--- src/rtl/fc_argmax.sv ---
// Streaming argmax over NUM_CLASSES IEEE-754 single-precision FC outputs.
// Optional build macro FC_ARGMAX_RELU_EN clamps negative samples to +0 before comparison.
module fc_argmax #(
    parameter int unsigned DATA_WIDTH  = 32,
    parameter int unsigned NUM_CLASSES = 10,
    parameter int unsigned IDX_WIDTH   = 4
) (
    input  logic                  clk,
    input  logic                  reset,
    input  logic                  start,
    input  logic                  in_valid,
    input  logic [DATA_WIDTH-1:0] in_data,
    output logic                  in_ready,
    output logic [IDX_WIDTH-1:0]  class_idx,
    output logic [DATA_WIDTH-1:0] max_value,
    output logic                  busy,
    output logic                  done
);

    typedef enum logic [1:0] {StIdle, StAccum, StDone} state_e;

    localparam logic [IDX_WIDTH-1:0] LastIdx = IDX_WIDTH'(NUM_CLASSES - 1);

    state_e                state_q, state_d;
    logic [IDX_WIDTH-1:0]  cnt_q, cnt_d;
    logic [IDX_WIDTH-1:0]  idx_q, idx_d;
    logic [DATA_WIDTH-1:0] max_q, max_d;
    logic [DATA_WIDTH-1:0] sample;
    logic                  is_nan;
    logic                  greater;

    // Maps a float onto an unsigned key with the same ordering; -0 folds onto +0.
    function automatic logic [DATA_WIDTH-1:0] order_key(input logic [DATA_WIDTH-1:0] v);
        logic [DATA_WIDTH-2:0] mag;
        mag = v[DATA_WIDTH-2:0];
        if (v[DATA_WIDTH-1] && (mag != '0)) begin
            return {1'b0, ~mag};
        end
        return {1'b1, mag};
    endfunction

`ifdef FC_ARGMAX_RELU_EN
    assign sample = in_data[DATA_WIDTH-1] ? '0 : in_data;
`else
    assign sample = in_data;
`endif

    assign is_nan  = (sample[30:23] == 8'hFF) && (sample[22:0] != '0);
    assign greater = order_key(sample) > order_key(max_q);

    always_comb begin
        state_d = state_q;
        cnt_d   = cnt_q;
        idx_d   = idx_q;
        max_d   = max_q;
        unique case (state_q)
            StIdle: begin
                if (start) begin
                    state_d = StAccum;
                    cnt_d   = '0;
                    idx_d   = '0;
                    max_d   = '0;
                end
            end
            StAccum: begin
                // A start here restarts the run and drops any same-cycle sample.
                if (start) begin
                    cnt_d = '0;
                    idx_d = '0;
                    max_d = '0;
                end else if (in_valid) begin
                    if ((cnt_q == '0) || (greater && !is_nan)) begin
                        idx_d = cnt_q;
                        max_d = sample;
                    end
                    if (cnt_q == LastIdx) begin
                        state_d = StDone;
                    end else begin
                        cnt_d = cnt_q + 1'b1;
                    end
                end
            end
            StDone: begin
                state_d = StIdle;
            end
            default: begin
                state_d = StIdle;
            end
        endcase
    end

    always_ff @(posedge clk) begin
        if (reset) begin
            state_q <= StIdle;
            cnt_q   <= '0;
            idx_q   <= '0;
            max_q   <= '0;
        end else begin
            state_q <= state_d;
            cnt_q   <= cnt_d;
            idx_q   <= idx_d;
            max_q   <= max_d;
        end
    end

    assign in_ready  = (state_q == StAccum);
    assign busy      = (state_q == StAccum);
    assign done      = (state_q == StDone);
    assign class_idx = idx_q;
    assign max_value = max_q;

endmodule

--- config.mk ---
export PLATFORM = asap7
export DESIGN_NAME = fc_argmax
export DESIGN_NICKNAME = d
export VERILOG_FILES = /design/src/rtl/fc_argmax.sv
export SDC_FILE = /design/constraint.sdc
export NUM_CORES = 1
export LEC_CHECK = 0
export BUFFER_PORTS_ARGS = -buffer_cell BUFx4_ASAP7_75t_R
export CORE_ASPECT_RATIO = 0.9
export CORE_MARGIN = 2
export CORE_UTILIZATION = 45
export CORNER = TC
export CTS_CLUSTER_SIZE = 24
export DETAILED_ROUTE_END_ITERATION = 8
export PLACE_DENSITY = 0.7
export SETUP_SLACK_MARGIN = 20.0
export SKIP_CTS_REPAIR_TIMING = 1
export SLEW_MARGIN = 15
export SYNTH_ARGS = -nofsm -noshare
export SYNTH_HDL_FRONTEND = slang
export SYNTH_SLANG_ARGS = --single-unit
--- constraint.sdc ---
# times in ps, capacitances in fF
create_clock -name clk -period 815 [get_ports clk]
set_input_delay 244.5 -clock clk [delete_from_list [all_inputs] [get_ports clk]]
set_output_delay 244.5 -clock clk [all_outputs]
set_load 2 [all_outputs]
==> impl_metrics.tcl, run 1 <==
set metrics [dict create \
    cts_tree "done" \
    setup_violations 0 \
    synth.most_common_cell "XNOR2x2" \
    wl_per_cell_um 2.28 \
    irDropWorstVdd_v 0.00132 \
    p_per_area_nw_per_um2 2390 \
    grt_pass1_vias 4375 \
    hold_viol_final 0 \
    synthCells 495 \
    ys_seq_area_share_pct 19.4 \
    nFillCells 681 \
    grt_pass1_wl_mm 2.30 \
    h-tree-depth 2 \
    drtAntennaViolNets 0 \
    use_m2_pct 16.7 \
    syn_avg_cell_area_um2 0.127 \
    async_flop_share_pct 0 \
    synth_xor_area_share_pct 23.2 \
    final_nets 604 \
    worstSkewPairLatency_ps 60 \
    min-delay-path-class "flop to flop" \
    cts_sinks 42 \
    r2r_setup_slack_ps 153 \
    tns_ps 0 \
    path_clk_slew_ps 24 \
    dr.first_iter.drc_count 144 \
    drc 0 \
    p_leak_nw 70.2 \
    crit_end "max_value[8]" \
    synth_top_area_share_pct 20.3 \
    die_width_um 16.5 \
    ys.flop_type "DFFHQNx1" \
    drive_gt1_share_pct 49.4 \
    period_share_pct 94.2 \
    ys_top_cells_by_count "80 x XNOR2x2, 56 x INVx1, 42 x DFFHQNx1, 38 x AND3x1, 32 x OR2x2" \
    n_antenna_cell 0 \
    grt_max_degree 34 \
    dieArea_um2 251 \
    cts_buffers 5 \
    period_needed_ps 768 \
    worstMarginPinSlew_ps 209 \
    cp-start-kind "input port" \
    postSynthNetCount 531 \
    crit_start "in_data[13]" \
    ys_seq_elements 42 \
    start_util_pct 45.9 \
    reg2reg_depth 15 \
    cts.path.max_buffers 2 \
    grtUsagem3_pct 13.5 \
    yosysTopAreaCell "XNOR2x2" \
    die_height_um 15.2 \
    synthTopCellsByArea "XNOR2x2 20%, DFFHQNx1 19%, NOR3x1 6.6%" \
    hpwl_mm 1.17 \
    yosysUniqueCellTypes 42 \
    area.growth.synth_to_final_pct 16.0 \
    cts_root_buffer "BUFx4" \
    vias 4733 \
    finClkSkew_ps 5.34 \
    drt-vias-per-instance 7.27 \
    synth_warnings 1 \
    io_buffers 74 \
    grt_remaining_overflow 0 \
    r2r_end "max_value[29]" \
    slew_viol_final 0 \
    core_um2 137 \
    layout_setup_ws_ps 47.4 \
    grtUsagem4_pct 2.88 \
    busiest_layer "M2" \
    dp_slack_ps -10.1 \
    yosys.area_share.simple_pct 29.9 \
    worstPathMaxFanout 27 \
    rsz0062_at_grt "no" \
    netlist_area_um2 63.1 \
    synth_comb_area_leader "simple AND/OR/NAND/NOR gates" \
    maxSlewHeadroom_pct 34.7 \
    fmax_mhz 1300 \
    ios 75 \
    drv_cap 0 \
    track_usage_pct 7.11 \
    wirelength_mm 1.48 \
    required_ps 864 \
    run_status "completed" \
    rows 41 \
    synth-adder-area-share_pct 0.416 \
    critical_path_class "input port to flop" \
    end_kind "flop" \
    crit_arrival_ps 817 \
    r2r-start "max_value[17]" \
    first_pass_iters 4 \
    synth-compound-area-share_pct 17.4 \
    place.gp.congestion 0.604 \
]
[flip-flops by register name, indices dropped and copies added, names as in the netlist]
register,cells
cnt_q,4
class_idx,4
max_value,32
state_q,2
[worst min-delay path by stage]
stage / from / endpoint / slack, ps / cells past startpoint
after floorplan: class_idx[3] / class_idx[3] / 63 / 2
after global placement: class_idx[2] / class_idx[2] / 64 / 2
after detailed placement: class_idx[1] / class_idx[1] / 64 / 2
after CTS: class_idx[1] / class_idx[1] / 64 / 2
after global routing: class_idx[2] / class_idx[2] / 66 / 2
final: class_idx[1] / class_idx[1] / 64 / 2
[worst max-delay path, stage by stage]
cell and delay (ps):
BUFx4 23, OR4x1 39, OR5x1 47, OR5x2 64, OAI21x1 33, BUFx3 35
BUFx3 33, AO221x1 38, OAI21x1 13, AO211x2 27, OR4x1 41, OA221x2 37
NOR2x1 15, OA21x2 28, BUFx6f 31, AND3x1 34, OR2x2 21
[layout by cell type (no fill, tap or decap), types with 11 or more instances in the layout]
cell type  count
AND2x2        11
NOR2x1        13
OR3x1         18
OA21x2        18
OR2x2         32
BUFx3         18
XNOR2x2       80
DFFHQNx1      42
INVx1         56
NOR3x1        26
AND3x1        38
BUFx4         79
[where the power goes]
group / switching, mW / internal, mW
registers: 0.00199 / 0.0622
clock network: 0.0227 / 0.0250
logic: 0.0289 / 0.0340
total: 0.0536 / 0.121
[metal layers]
layer / wire [um] / part of all wire [%]
M2: 611 / 41
M3: 674 / 45
M4: 159 / 11
M5: 39 / 2.6
M6: 0 / 0
M7: 0 / 0
[metrics by stage]
stage	total power [mW]	cell area (um^2)	util (%)	hold WS [ps]	instances
after floorplan	0.117	63.1	-	63.0	495
after global routing	0.180	73.2	53.2	66.4	651
after global placement	0.129	72.1	52.4	63.6	643
after CTS	0.175	73.2	53.2	64.0	651
after detailed placement	0.130	72.1	52.4	63.7	643
final	0.175	73.2	53.2	63.5	651
[final cells by class]
type | count | area (um^2) | share of cell area (%)
Clock buffer | 7 | 1.02 | 1.39
Clock inverter | 1 | 0.0729 | 0.0996
Inverter | 56 | 2.45 | 3.35
Multi-Input combinational cell | 364 | 44.8 | 61.2
Sequential cell | 42 | 12.2 | 16.7
Tap cell | 82 | 2.39 | 3.27
Timing Repair Buffer | 99 | 10.2 | 13.9
[logic make-up after synthesis]
group           count (synthesis)
buf+inv                        89
compound gates                 88
flops                          42
xor+xnor                       91
simple gates                  183
fa+ha+maj                       2
(Power assumes the default switching activity.)
==> inputs of run 2 (changes only) <==
--- a/config.mk
+++ b/config.mk
@@ -5,6 +5,7 @@
 export SDC_FILE = /design/constraint.sdc
 export NUM_CORES = 1
 export LEC_CHECK = 0
+export ABC_AREA = 1
 export BUFFER_PORTS_ARGS = -buffer_cell BUFx4_ASAP7_75t_R
 export CORE_ASPECT_RATIO = 0.9
 export CORE_MARGIN = 2
@@ -12,7 +13,7 @@
 export CORNER = TC
 export CTS_CLUSTER_SIZE = 24
 export DETAILED_ROUTE_END_ITERATION = 8
-export PLACE_DENSITY = 0.7
+export PLACE_DENSITY = 0.69
 export SETUP_SLACK_MARGIN = 20.0
 export SKIP_CTS_REPAIR_TIMING = 1
 export SLEW_MARGIN = 15
==> run 2 against run 1 <==
Cell area up 20%. Final cell count up 24%. Critical endpoint is now max_value[31]. Sequential share of layout area down 2.8 points. First-iteration DRC count down 61%. Global-route usage down 0.47 points. Via count up 14%. Worst hold slack better by 0.073 ps. Total power up 7.9%. Synthesized cell count up 33%.
==> impl_metrics.tcl, run 2 <==
set metrics [dict create \
    wl_m4_um 157 \
    wl_m2_um 638 \
    r2r_end "max_value[31]" \
    run_status "completed" \
    r2r-start "max_value[2]" \
    worstPathMaxFanout 26 \
    area.growth.synth_to_final_pct 11.2 \
    syn_avg_cell_area_um2 0.120 \
    dieArea_um2 297 \
    required_ps 858 \
    drive_gt1_share_pct 33.7 \
    postSynthNetCount 694 \
    p_per_area_nw_per_um2 2150 \
    final_cell_mix "84 x NOR2x1, 79 x BUFx4, 78 x NAND2x1" \
    multi_input_area_um2 59.7 \
    first_pass_iters 3 \
    end_kind "flop" \
    critical_path_class "input port to flop" \
    worstSkewPairLatency_ps 59 \
    io_buffers 74 \
    grt_max_degree 39 \
    slew_viol_final 0 \
    core_um2 169 \
    synth_top_area_share_pct 15.6 \
    vias 5415 \
    period_share_pct 83.9 \
    finClkSkew_ps 4.01 \
    maxSlewHeadroom_pct 27.6 \
    report.power.total_mw 0.189 \
    largest_reg_flops 32 \
    drc 0 \
    tns_ps 0 \
    ys_seq_area_share_pct 15.5 \
    rsz0062_at_grt "no" \
    synthTopCellsByArea "XOR2x2 16%, DFFHQNx1 16%, NOR2x1 9.3%" \
    cts_root_buffer "BUFx4" \
    irDropWorstVdd_v 0.000711 \
    start_util_pct 46.8 \
    dr.first_iter.drc_count 56 \
    drv_cap 0 \
    h-tree-depth 2 \
    wl_per_cell_um 2.01 \
    fmax_mhz 1460 \
    yosysUniqueCellTypes 37 \
    cts_sinks 42 \
    yosysTopAreaCell "XOR2x2" \
    ys_top_cells_by_count "84 x NOR2x1, 78 x NAND2x1, 77 x XOR2x2, 63 x AOI21x1, 59 x OAI21x1" \
    crit_arrival_ps 728 \
    die_height_um 16.6 \
    r2r_setup_slack_ps 278 \
    cts_buffers 5 \
    ys.flop_type "DFFHQNx1" \
    synth.most_common_cell "NOR2x1" \
    crit_end "max_value[31]" \
    layout_commonest_cell "NOR2x1" \
    grt_remaining_overflow 0 \
    register_area_um2 12.2 \
    cts.path.max_buffers 2 \
    cts_tree "done" \
    n_antenna_cell 0 \
    track_usage_pct 6.64 \
    crit_start "in_data[11]" \
    reg2reg_depth 19 \
    grt_pass1_wl_mm 2.60 \
    ys_seq_elements 42 \
    worstMarginPinSlew_ps 232 \
    period_needed_ps 684 \
    rows 45 \
    nFillCells 936 \
    grt_pass1_vias 5271 \
    place.gp.congestion 0.550 \
    die_width_um 18.0 \
    hpwl_mm 1.31 \
    ios 75 \
    final_nets 751 \
    synth_warnings 1 \
    synthCells 658 \
    min-delay-path-class "flop to flop" \
    netlist_area_um2 78.9 \
    wirelength_mm 1.62 \
    wl_m3_um 781 \
    cp-start-kind "input port" \
    drtAntennaViolNets 0 \
    path_clk_slew_ps 26 \
    drt-vias-per-instance 6.72 \
    p_leak_nw 79.0 \
    async_flop_share_pct 0 \
    setup_violations 0 \
    hold_viol_final 0 \
]
## run 2: cell types whose count changed after synthesis, sizes merged, moves of 22 or more
cell | previous run | this run
NOR2 | 14 | 90
XOR2 | 6 | 82
NAND2 | 11 | 83
XNOR2 | 85 | 20
AOI21 | 5 | 63
OAI21 | 5 | 59
NAND3 | 3 | 40
OR2 | 32 | 1
NOR3 | 26 | 2
INV | 56 | 78
## run 2: stage by stage
stage / util (%) / std cells / setup WS, ps / hold WS [ps] / area, um^2
3_3_place_gp: 51.5 / 798 / 77.9 / 63.7 / 86.9
6_report: 52.1 / 806 / 131 / 63.6 / 87.8
2_1_floorplan: - / 658 / 173 / 66.4 / 78.9
4_1_cts: 52.1 / 806 / 133 / 64.1 / 87.8
3_5_place_dp: 51.5 / 798 / 71.5 / 64.3 / 86.9
5_1_grt: 52.1 / 806 / 111 / 66.4 / 87.8
## run 2: layer usage
layer  vias up  track usage (%)  part of all wire, %
M1        2195                -                    -
M2        2909             14.9                   39
M3         262             13.3                   48
M4          47             2.66                  9.7
M5           2             1.25                  2.5
M6           0                0                    0
M7           -                0                    0
## run 2: how the worst min path moves through the flow
stage | startpoint | to | slack [ps] | depth (start not counted)
2_1_floorplan | cnt_q[2] | cnt_q[2] | 66 | 2
6_report | class_idx[2] | class_idx[2] | 64 | 3
5_1_grt | class_idx[0] | class_idx[0] | 66 | 3
3_3_place_gp | class_idx[3] | class_idx[3] | 64 | 3
3_5_place_dp | class_idx[2] | class_idx[2] | 64 | 3
4_1_cts | class_idx[2] | class_idx[2] | 64 | 3
## run 2: kinds of logic after synthesis
group / synth area share [%]
and+or+nand+nor: 35.4
AOI/OAI and AO/OA: 19.4
buffers and inverters: 8.87
DFF: 15.5
xor gates and xnor gates: 20.8
## run 2: where the power goes
part / switching [mW] / internal [mW]
combinational: 0.0488 / 0.0359
sequential: 0.00119 / 0.0622
clock: 0.0224 / 0.0183
## run 2: final cells by class
class | instances | area share (%)
clock buffer | 7 | 0.897
clock inverter | 1 | 0.116
inverter | 78 | 4.35
multi-input combinational | 505 | 68.0
sequential | 42 | 14.0
tap | 90 | 2.99
timing repair buffer | 83 | 9.70
## run 2: critical path, cell delays in order
cell and delay, ps:
BUFx4 24, NOR2x1 15, NAND2x1 16, NOR2x1 14, NAND2x1 21, OAI21x1 16, BUFx3 48, XOR2x2 50
XOR2x2 29, NAND2x1 21, NOR2x2 27, INVx2 16, OAI21x1 12, AOI21x1 15, OAI21x1 14, AOI21x1 54
BUFx6f 43, OAI21x1 17, AOI21x1 15
